`src/rtl/shift_ctrl_pkg.sv`:
```
// Shared types and constants for the ShiftBuffer frame sequencer.
package shift_ctrl_pkg;

  localparam int unsigned WORD_WIDTH = 17;

  typedef enum logic [2:0] {
    IDLE,
    CLEAR,
    SHIFT,
    CAPTURE,
    OUT,
    DONE,
    ABORT
  } ctrlState_t;

  // Ceiling log2; returns 0 for values of 0 or 1.
  function automatic int unsigned clog2(input int unsigned value);
    int unsigned result;
    result = 0;
    for (int unsigned i = 0; i < 32; i++) begin
      if ((64'd1 << i) < 64'(value)) result = i + 1;
    end
    return result;
  endfunction

endpackage

```
`src/rtl/shift_timeout_counter.sv`:
```
// Idle-cycle counter for the SHIFT state; flags the cycle whose increment reaches TIMEOUT_CYCLES.
module shift_timeout_counter
  import shift_ctrl_pkg::*;
#(
  parameter int unsigned TIMEOUT_CYCLES = 255
) (
  input  logic Core_clk,
  input  logic Core_reset,
  input  logic clear,
  input  logic enable,
  output logic expire_c
);

  localparam int unsigned CNT_W = clog2(TIMEOUT_CYCLES + 1);

  logic [CNT_W-1:0] count;

  // Saturates at the terminal value so a held enable cannot wrap.
  always_ff @(posedge Core_clk) begin
    if (Core_reset || clear) begin
      count <= '0;
    end else if (enable && (count != CNT_W'(TIMEOUT_CYCLES))) begin
      count <= count + CNT_W'(1);
    end
  end

  assign expire_c = enable && (count == CNT_W'(TIMEOUT_CYCLES - 1));

endmodule

```
`src/rtl/shift_buffer_ctrl.sv`:
```
// Frame sequencer for the 17-bit ShiftBuffer: clears it, gates serial bits in,
// drains each full word to an indexed output stream, and aborts on stall.
module shift_buffer_ctrl
  import shift_ctrl_pkg::*;
#(
  parameter int unsigned FRAME_WORDS    = 4,
  parameter int unsigned TIMEOUT_CYCLES = 255,
  // Derived from FRAME_WORDS; not meant to be overridden.
  parameter int unsigned IDX_W          = (clog2(FRAME_WORDS) < 1) ? 1 : clog2(FRAME_WORDS)
) (
  input  logic                  Core_clk,
  input  logic                  Core_reset,
  input  logic                  io_start,
  input  logic                  io_abort,
  output logic                  io_busy,
  output logic                  io_done,
  output logic                  io_error,
  input  logic                  io_serIn_valid,
  output logic                  io_serIn_ready,
  input  logic                  io_serIn_payload,
  output logic                  io_bufIn_valid,
  input  logic                  io_bufIn_ready,
  output logic                  io_bufIn_payload,
  input  logic                  io_bufOut_valid,
  output logic                  io_bufOut_ready,
  input  logic [WORD_WIDTH-1:0] io_bufOut_payload,
  output logic                  io_bufReset,
  output logic                  io_wordOut_valid,
  input  logic                  io_wordOut_ready,
  output logic [WORD_WIDTH-1:0] io_wordOut_payload,
  output logic [IDX_W-1:0]      io_wordOut_index,
  output logic                  io_wordOut_last
);

  ctrlState_t            state;
  logic [IDX_W-1:0]      wordCnt;
  logic [WORD_WIDTH-1:0] wordReg;
  logic                  errorReg;
  logic                  bitAccept_c;
  logic                  timeoutHit_c;
  logic                  lastWord_c;

  assign bitAccept_c = (state == SHIFT) && io_serIn_valid && io_bufIn_ready;
  assign lastWord_c  = (wordCnt == IDX_W'(FRAME_WORDS - 1));

  shift_timeout_counter #(
    .TIMEOUT_CYCLES (TIMEOUT_CYCLES)
  ) uTimeout (
    .Core_clk   (Core_clk),
    .Core_reset (Core_reset),
    .clear      ((state == CLEAR) || bitAccept_c),
    .enable     ((state == SHIFT) && !bitAccept_c),
    .expire_c   (timeoutHit_c)
  );

  // Sequencer; abort outranks every other transition outside IDLE.
  always_ff @(posedge Core_clk) begin
    if (Core_reset) begin
      state    <= IDLE;
      wordCnt  <= '0;
      wordReg  <= '0;
      errorReg <= 1'b0;
    end else if (io_abort && (state != IDLE)) begin
      state    <= ABORT;
      errorReg <= 1'b1;
    end else begin
      unique case (state)
        IDLE: begin
          if (io_start) begin
            errorReg <= 1'b0;
            wordCnt  <= '0;
            state    <= CLEAR;
          end
        end
        CLEAR: state <= SHIFT;
        SHIFT: begin
          // A completed word wins over a timeout landing on the same cycle.
          if (io_bufOut_valid) begin
            state <= CAPTURE;
          end else if (timeoutHit_c) begin
            state    <= ABORT;
            errorReg <= 1'b1;
          end
        end
        CAPTURE: begin
          wordReg <= io_bufOut_payload;
          state   <= OUT;
        end
        OUT: begin
          if (io_wordOut_ready) begin
            if (lastWord_c) begin
              state <= DONE;
            end else begin
              wordCnt <= wordCnt + IDX_W'(1);
              state   <= CLEAR;
            end
          end
        end
        DONE:    state <= IDLE;
        ABORT:   state <= IDLE;
        default: state <= IDLE;
      endcase
    end
  end

  assign io_busy            = (state != IDLE);
  assign io_done            = (state == DONE);
  assign io_error           = errorReg;
  assign io_serIn_ready     = (state == SHIFT) && io_bufIn_ready;
  assign io_bufIn_valid     = (state == SHIFT) && io_serIn_valid;
  assign io_bufIn_payload   = io_serIn_payload;
  assign io_bufOut_ready    = (state == CAPTURE);
  assign io_bufReset        = Core_reset || (state == CLEAR) || (state == ABORT);
  assign io_wordOut_valid   = (state == OUT);
  assign io_wordOut_payload = wordReg;
  assign io_wordOut_index   = wordCnt;
  assign io_wordOut_last    = (state == OUT) && lastWord_c;

endmodule

```
`config.mk`:
```
export PLATFORM = ihp-sg13g2
export DESIGN_NAME = shift_buffer_ctrl
export DESIGN_NICKNAME = d
export VERILOG_FILES = /design/src/rtl/shift_ctrl_pkg.sv /design/src/rtl/shift_timeout_counter.sv /design/src/rtl/shift_buffer_ctrl.sv
export SDC_FILE = /design/constraint.sdc
export NUM_CORES = 1
export LEC_CHECK = 0
export BUFFER_PORTS_ARGS = -buffer_cell sg13g2_buf_1
export CAP_MARGIN = 25
export CORE_AREA = 20 20 108 111
export DETAILED_ROUTE_END_ITERATION = 8
export DIE_AREA = 0 0 128 131
export PLACE_DENSITY_LB_ADDON = 0.1
export RECOVER_POWER = 100
export SLEW_MARGIN = 25
export SYNTH_ARGS = -nofsm -noshare
export SYNTH_HDL_FRONTEND = slang
export SYNTH_SLANG_ARGS = --single-unit
```
`constraint.sdc`:
```
create_clock -name Core_clk -period 1.22 [get_ports Core_clk]
set_input_delay 0.244 -clock Core_clk [delete_from_list [all_inputs] [get_ports Core_clk]]
set_output_delay 0.244 -clock Core_clk [all_outputs]
set_load 0.02 [all_outputs]
```
---- After elaboration in Yosys (flattened, before gate mapping) ----
Cells that the tools add are included.
word-level totals
  input port bits ......................... 26
  flip-flop bits (word level) ............. 31
  output and inout bits ................... 29
  word-level logic and storage cells ...... 66
cells by class
  mux-type cells .......................... 16
  bitwise operators ....................... 1
  reductions and logical operators ........ 23
  $add $sub $neg .......................... 2
  eq/ne operators ......................... 18
operators with widths
  kind                   count
  $mux W3                6
  $pmux W3 S5            1
  $eq A3 B3 Y1 const B   3
  $add A8 B1 Y8 const B  1
  $eq A8 B8 Y1 const B   1
  $logic_and A1 B1 Y1    8
  $ne A8 B8 Y1 const B   1
  $eq A3 B2 Y1 const B   2
  $mux W2                3
  $ne A3 B2 Y1 const B   2
  $ne A3 B3 Y1 const B   2
  $reduce_and A3 Y1      2
  $reduce_bool A3 Y1     2
  $reduce_and A5 Y1      1
  $logic_or A1 B1 Y1     4
  $mux W1                4
  $ne A2 B2 Y1 const B   2
  $ne A4 B3 Y1 const B   1
  $pmux W2 S2            1
  $reduce_and A4 Y1      1
  $eq A3 B1 Y1 const B   1
  $logic_not A3 Y1       1
  $ne A3 B1 Y1 const B   1
  $add A2 B1 Y2 const B  1
  8 further kinds        8

---- Logic depth before layout (Yosys ltp) ----
Gate-level depths: netlist (run 1).
  word-level depth ........................ 10
  gate-level depth with buffers ........... 7
  mapped depth without buffers ............ 5

---- By module ----
From an unflattened synthesis (run 1), not the netlist that was laid out.
unflattened totals
  cells, all modules ...................... 199
  area total of the unflattened synthesis .. 3115.3 sq um
modules (own cells, without submodules)
  module                 area an instance (sq um)  times used  sequential area each (sq um)  cells an instance
  shift_buffer_ctrl      2322.4                    1           1126.7                        151
  shift_timeout_counter  792.9                     1           391.9                         48

---- Worst setup path after synthesis (run 1) ----
OpenSTA, ideal clock, no wires.
  path type ............................... reg2reg
  start point ............................. reg state[1]
  end point ............................... reg wordReg[0], in the netlist io_wordOut_payload[0]
  cell stages (with the launch flop) ...... 8
  arrival ................................. 917 ps
  library setup time ...................... 126 ps
  buffers on the path ..................... 2
  setup slack ............................. 177 ps
  period minus slack after synthesis ...... 1043 ps
  required time ........................... 1094 ps
  cells stage by stage .................... dfrbpq_1 nand2_1 nor2_1 nand2b_1 buf_1 buf_1 nand2_1 a21oi_1
between the ends
  elaborated cells on any way between the ends .. 5
  classes of those cells .................. 1 x eq/ne; 1 x bitwise; 3 x reduce/logical
RTL lines
  item                                RTL line                 RTL
  start, declared                     shift_buffer_ctrl.sv:35  ctrlState_t state;
  start signal, assigned              shift_buffer_ctrl.sv:59  state <= IDLE;
  start signal, assigned              shift_buffer_ctrl.sv:64  state <= ABORT;
  start signal, assigned              shift_buffer_ctrl.sv:72  state <= CLEAR;
  $eq A3 B2 Y1                        -
  via io_bufOut_ready                 shift_buffer_ctrl.sv:25  output logic io_bufOut_ready,
  $reduce_and A2 Y1 (no source line)  -
  end signal, assigned                shift_buffer_ctrl.sv:86  wordReg <= io_bufOut_payload;
  end, declared                       shift_buffer_ctrl.sv:37  logic [WORD_WIDTH-1:0] wordReg;
The timed path passes the listed nets, and every way through them passes these cells.
A chain may end at the register's enable or synchronous reset.

---- Worst setup path in the final report (run 1) ----
  start point ............................. reg state[2]
  end point ............................... out io_busy
between the ends
  longest elaborated chain between the ends .. 1
RTL lines
  item                RTL line                  RTL
  $reduce_bool A3 Y1  shift_buffer_ctrl.sv:106  assign io_busy = (state != IDLE);
  end, declared       shift_buffer_ctrl.sv:15   output logic io_busy,
Every way passes these cells.

==> reports/qor.csv, run 1 <==
stage;metric;value;unit
run_status;status;finished clean;
routing;drtIter0Drc;44;
finish;fin_cells;291;
critical_path;critPathKind;flop to output pin;
sta;max_slew_margin;91.2;%
placement;dp_cells;281;
synth;synth_xor_area_share;0.969;%
floorplanning;floorplan.die_area;16800;um^2
finish;fillers;490;
synth;yosys.area_share.simple;30.0;%
placement;port_buffers;52;
routing;wire_per_inst;20.2;um
critical_path;cp_top_family;buffers and inverters;
power;power_switching_share;26.6;%
finish;syn_to_final_growth;25.4;%
run;max_cap_violations;0;
worst_hold_path;worstHoldPathType;input port to flop;
floorplanning;start_util;39.2;%
routing;wirelength;5880;um
synth;ys.flop_type;dfrbpq_1;
finish;final_nets;318;
clock_network;cts-hold-fix-buffers;0;
critical_path;r2r-start;uTimeout.count[6];
placement;pre_cts_ws;108;ps
synth;synth_comb_area_leader;simple AND/OR/NAND/NOR gates;
critical_path;reg2reg_to;state[2];
floorplanning;die_h;131;um
power;pwr-share-seq;56.7;%
routing;drtAntennaViolNets;0;
finish;drive_gt1_share;8.59;%
power;p_total;2.84;mW
clock_network;cts_resized;4;
global_route;grt_pass1_wl;9380;um
synth;yosys_warnings;1;
clock_network;cts_buffer_depth;2;
synth;synth_cell_type_count;30;
global_route;grt_overflow;0;
worst_hold_path;whs_endpoint;io_wordOut_payload[13];
finish;diodes;0;
synth;syn_area;3000;um^2
power;switching_power;754;uW
power;p_leak;247;nW
sta;period_share;93.1;%
critical_path;setup.worst_path.end_class;output pin;
clock_network;cts_buffers;9;
worst_hold_path;min_from;io_bufOut_payload[13];
power;clock_power_share;18.0;%
floorplanning;io_pins;55;
critical_path;slowest_stage;dfrbpq_2;
clock_network;insertion_delay;220;ps
floorplanning;core_area;7640;um^2
synth;avgSynthCellArea;15.5;um^2
global_route;first_global_vias;1549;
finish;final_common_cell;buf_1;
critical_path;crit_path_max_incr_delay;220;ps
routing;vias;1456;
sta;rsz0062_at_grt;false;
sta;drv_fanout;0;
critical_path;crit_chain;buf_2 > nor3_2 > inv_1 > buf_1;
critical_path;reg2reg_slack;100;ps
sta;max_freq;880;MHz
global_route;grt_max_degree;9;
clock_network;root_buffer;buf_4;
global_route;antenna_found_initial;0;
floorplanning;tap_cells;0;
routing;drt_first_pass_iters;4;
sta;tns;0;ps
power;powerDensity;755;nW/um^2
sta;setup_violations;0;
synth;synth_compound_area_share;12.1;%
sta;hold_viol_final;0;
clock_network;clk_pin_slew;40;ps
clock_network;postCtsSetupRepairBufs;0;
critical_path;worstPathRequired;980;ps
placement;dp_hpwl;4780;um
synth;yosysSeqAreaShare;50.7;%
sta;tightest_slew;220;ps
critical_path;worst-path-max-fanout;7;
power;p_int;2.08;mW
worst_hold_path;hold_path_depth;3;
finish;final_cell_mix;67 x buf_1, 39 x nand2_1, 31 x tiehi;
floorplanning;die_x;128;um
clock_network;clock_sinks;31;
clock_network;cts_tree;built;
synth;synth-seq-cells;31;
floorplanning;row_count;23;
sta;period_minus_slack;1140;ps
sta;slew_viol_final;0;
routing;viasPerCell;5.00;
placement;gp_congestion;0.520;
sta;finalClockSkew;5.89;ps
critical_path;rr_worst_depth;5;
synth;netlist_instances;193;
global_route;grtUsageTotal;5.08;%
power;ir_drop;3.97;mV
critical_path;cp-start-kind;flop;
power;p_comb_share;25.3;%
synth;muxShareOfSynthArea;1.21;%
routing;post-route-drc-count;0;
sta;fin_ws;83.7;ps
clock_network;htreeDepth;3;
critical_path;cp.buffers_inverters;3;
critical_path;arrival;890;ps
sta;holdWs;192;ps
## worst max-delay path by stage
stage / from / to / slack (ps) / cells past startpoint
floorplan: state[1] / io_wordOut_payload[0] / 180 / 7
global placement: state[1] / uTimeout.count[5] / 130 / 6
detailed placement: state[2] / io_wordOut_payload[15] / 110 / 5
CTS: state[2] / io_wordOut_last / 2 / 4
global route: state[2] / io_busy / 4 / 4
finish: state[2] / io_busy / 80 / 4
## routing by layer
metal,track usage [%],vias up,wire length (um)
Metal1,-,831,-
Metal2,12.8,612,3260
Metal3,7.95,13,2560
Metal4,0.0546,0,57
Metal5,0,-,0
## per-stage QoR
step / util, % / instance area, um^2
2_1_floorplan: - / 3210
3_3_place_gp: 47.5 / 3630
3_5_place_dp: 47.5 / 3630
4_1_cts: 49.4 / 3770
5_1_grt: 49.2 / 3760
6_report: 49.2 / 3760
## cell families after synthesis
logic type                Yosys count
AOI/OAI and AO/OA                  38
other                               1
and+or+nand+nor                    99
buffers and inverters              20
DFF                                31
muxes                               2
xor gates and xnor gates            2
## power groups by stage
| stage | logic [mW] | clock network [mW] | registers [mW] |
|---|---|---|---|
| 4_1_cts | 0.716 | 0.527 | 1.60 |
| 2_1_floorplan | 0.521 | 0 | 1.59 |
| 5_1_grt | 0.801 | 0.567 | 1.62 |
| 3_5_place_dp | 0.701 | 0 | 1.61 |
| 6_report | 0.719 | 0.510 | 1.61 |
| 3_3_place_gp | 0.697 | 0 | 1.61 |
## synth_stat cells, types with 2 or more instances
cell type / n / area, um^2
a21oi_1: 28 / 254
a221oi_1: 2 / 29.0
and2_1: 11 / 99.8
and4_1: 2 / 29.0
buf_1: 11 / 79.8
dfrbpq_1: 31 / 1520
inv_1: 6 / 32.7
mux2_1: 2 / 36.3
nand2_1: 39 / 283
nand2b_1: 4 / 36.3
nand3b_1: 2 / 25.4
nand4_1: 2 / 21.8
nor2_1: 17 / 123
nor2b_1: 3 / 27.2
nor3_1: 6 / 54.4
nor3_2: 6 / 98.0
nor4_2: 2 / 43.5
o21ai_1: 6 / 54.4
xnor2_1: 2 / 29.0
## flip-flops by register name, indices dropped and copies added, names as in the netlist
signal              cells
io_wordOut_index        2
io_error                1
io_wordOut_payload     17
state                   3
uTimeout.count          8
## worst reg2reg max path, stage by stage, from the launching register on
cell	delay [ps]
dfrbpq_1	210
nand4_1	200
nor4_2	210
o21ai_1	170
and3_1	120
nor3_1	90
## layout make-up
| cell class | count | area [um^2] | share of cell area [%] |
|---|---|---|---|
| Sequential cell | 31 | 1520 | 40.6 |
| Multi-Input combinational cell | 141 | 1310 | 34.8 |
| Timing Repair Buffer | 71 | 523 | 13.9 |
| Tie cell | 31 | 225 | 5.99 |
| Clock buffer | 9 | 131 | 3.48 |
| Inverter | 7 | 39.9 | 1.06 |
| Clock inverter | 1 | 5.44 | 0.145 |
Note: power is estimated with default switching activity, not from simulation.
==> run 2, diff against run 1 <==
Settings changed: CELL_PAD_IN_SITES_DETAIL_PLACEMENT set to 1, CELL_PAD_IN_SITES_GLOBAL_PLACEMENT set to 1, TNS_END_PERCENT set to 50.
==> reports/qor.csv, run 2 (synthesized netlist as in run 1, its figures left out) <==
stage;metric;value;unit;change
run_status;status;finished clean;;
power;ir_drop;5.86;mV;+47%
critical_path;cp-start-kind;flop;;
run;max_cap_violations;0;;unchanged
clock_network;cts-hold-fix-buffers;0;;unchanged
clock_network;htreeDepth;3;;unchanged
clock_network;clk_pin_slew;40;ps;about the same
clock_network;root_buffer;buf_4;;
sta;hold_viol_final;0;;unchanged
routing;post-route-drc-count;0;;unchanged
placement;dp_hpwl;5650;um;+18%
floorplanning;core_area;7640;um^2;unchanged
critical_path;setup.worst_path.end_class;output pin;;
critical_path;crit_top_cell;and2_1;;
global_route;first_global_vias;1662;;+7.3%
critical_path;crit_chain;nor2_2 > and2_1 > and2_1 > buf_1;;
placement;port_buffers;52;;unchanged
critical_path;cp_top_family;simple AND/OR/NAND/NOR gates;;
clock_network;insertion_delay;220;ps;about the same
critical_path;cp.buffers_inverters;1;;-2
sta;max_slew_margin;91.1;%;-0.11 points
floorplanning;start_util;39.2;%;unchanged
critical_path;arrival;900;ps;about the same
clock_network;cts_buffers;9;;unchanged
finish;fillers;576;;+18%
global_route;grt_max_degree;9;;unchanged
floorplanning;floorplan.die_area;16800;um^2;unchanged
finish;final_common_cell;buf_1;;
sta;tns;0;ps;unchanged
critical_path;worstPathRequired;980;ps;about the same
routing;drt_first_pass_iters;4;;unchanged
sta;tightest_slew;222;ps;+2.75 ps
placement;gp_congestion;0.520;;about the same
critical_path;slowest_stage;dfrbpq_2;;
routing;wirelength;6730;um;+15%
global_route;grt_pass1_wl;10700;um;+14%
finish;drive_gt1_share;8.87;%;+0.28 points
floorplanning;row_count;23;;unchanged
floorplanning;die_x;128;um;unchanged
global_route;grt_overflow;0;;unchanged
routing;wire_per_inst;23.0;um;+14%
floorplanning;die_h;131;um;unchanged
sta;max_freq;871;MHz;-1.0%
sta;period_minus_slack;1150;ps;+11.9 ps
finish;final_nets;320;;+0.63%
critical_path;critPathKind;flop to output pin;;
routing;viasPerCell;5.22;;+4.4%
sta;rsz0062_at_grt;false;;
routing;drtIter0Drc;52;;+18%
power;p_total;2.88;mW;+1.4%
finish;final_cell_area;3790;um^2;+1.0%
routing;vias;1530;;+5.1%
floorplanning;io_pins;55;;unchanged
finish;largest_register_ffs;17;;unchanged
finish;diodes;0;;unchanged
sta;slew_viol_final;0;;unchanged
sta;setup_violations;0;;unchanged
clock_network;cts_buffer_depth;2;;unchanged
finish;syn_to_final_growth;26.7;%;
power;p_leak;221;nW;-11%
critical_path;worst-path-max-fanout;7;;unchanged
placement;place_area;3670;um^2;+1.3%
power;powerDensity;758;nW/um^2;+0.38%
clock_network;clock_sinks;31;;unchanged
routing;drtAntennaViolNets;0;;unchanged
finish;final_cell_mix;71 x buf_1, 39 x nand2_1, 31 x tiehi;;
sta;finalClockSkew;3.77;ps;-2.12 ps
global_route;grtUsageTotal;5.82;%;+0.74 points
global_route;antenna_found_initial;0;;unchanged
floorplanning;tap_cells;0;;unchanged
finish;utilization;49.7;%;+0.50 points
clock_network;cts_tree;built;;
worst_hold_path;worstHoldPathType;input port to flop;;
sta;period_share;94.1;%;+0.98 points
sta;drv_fanout;0;;unchanged
critical_path;crit_path_max_incr_delay;230;ps;about the same
## run 2: cell count changes in the layout (fill, tap and decap cells not counted), sizes merged
cell	delta
buf	+2
## run 2: final cells by class
class                      count  area (um^2)  share of cell area, %
tie                           31          225                   5.93
clock buffer                   9          131                   3.44
clock inverter                 1         5.44                  0.143
sequential                    31         1520                   40.2
inverter                       7         39.9                   1.05
multi-input combinational    141         1330                   35.1
timing repair buffer          73          539                   14.2
## run 2: through the flow
step | setup WS (ps) | hold slack, ps | cells
floorplan | 177 | 272 | 223
global placement | 106 | 285 | 283
detailed placement | 77.5 | 290 | 283
CTS | 9.14 | 178 | 293
global route | 4.76 | 172 | 293
finish | 71.8 | 191 | 293
## run 2: worst reg2reg max path: stages (launching register included)
cell	delay (ps)
dfrbpq_1	210
nand4_1	210
nor4_2	170
o21ai_1	170
and3_1	130
nor3_2	80
## run 2: where the power goes
part	total, mW	internal, mW	switching (mW)
clock network	0.515	0.272	0.243
logic	0.752	0.289	0.463
registers	1.61	1.53	0.0856
total	2.88	2.09	0.791
## run 2: final timing paths
path                         startpoint                     to  slack (ps)  cells after the start
setup / recovery               state[0]        io_wordOut_last          70                      4
hold / removal     io_bufOut_payload[7]  io_wordOut_payload[7]         190                      3
hold reg to reg   io_wordOut_payload[3]  io_wordOut_payload[3]         300                      2
setup reg to reg      uTimeout.count[6]               state[2]         100                      5
## run 2: timing repair
| action | in CTS | in global routing |
|---|---|---|
| resized for setup | 7 | 3 |
| setup endpoints to repair | 4 | 6 |
| endpoints found under the hold margin | 0 | 0 |
| setup buffers | 0 | 0 |
| pin swaps | 0 | 2 |
## run 2: routing by layer
metal	up-vias	track usage [%]	wire length, um
Metal1	841	-	-
Metal2	680	14.7	3860
Metal5	-	0	0
Metal4	0	0	23
Metal3	9	9.12	2850
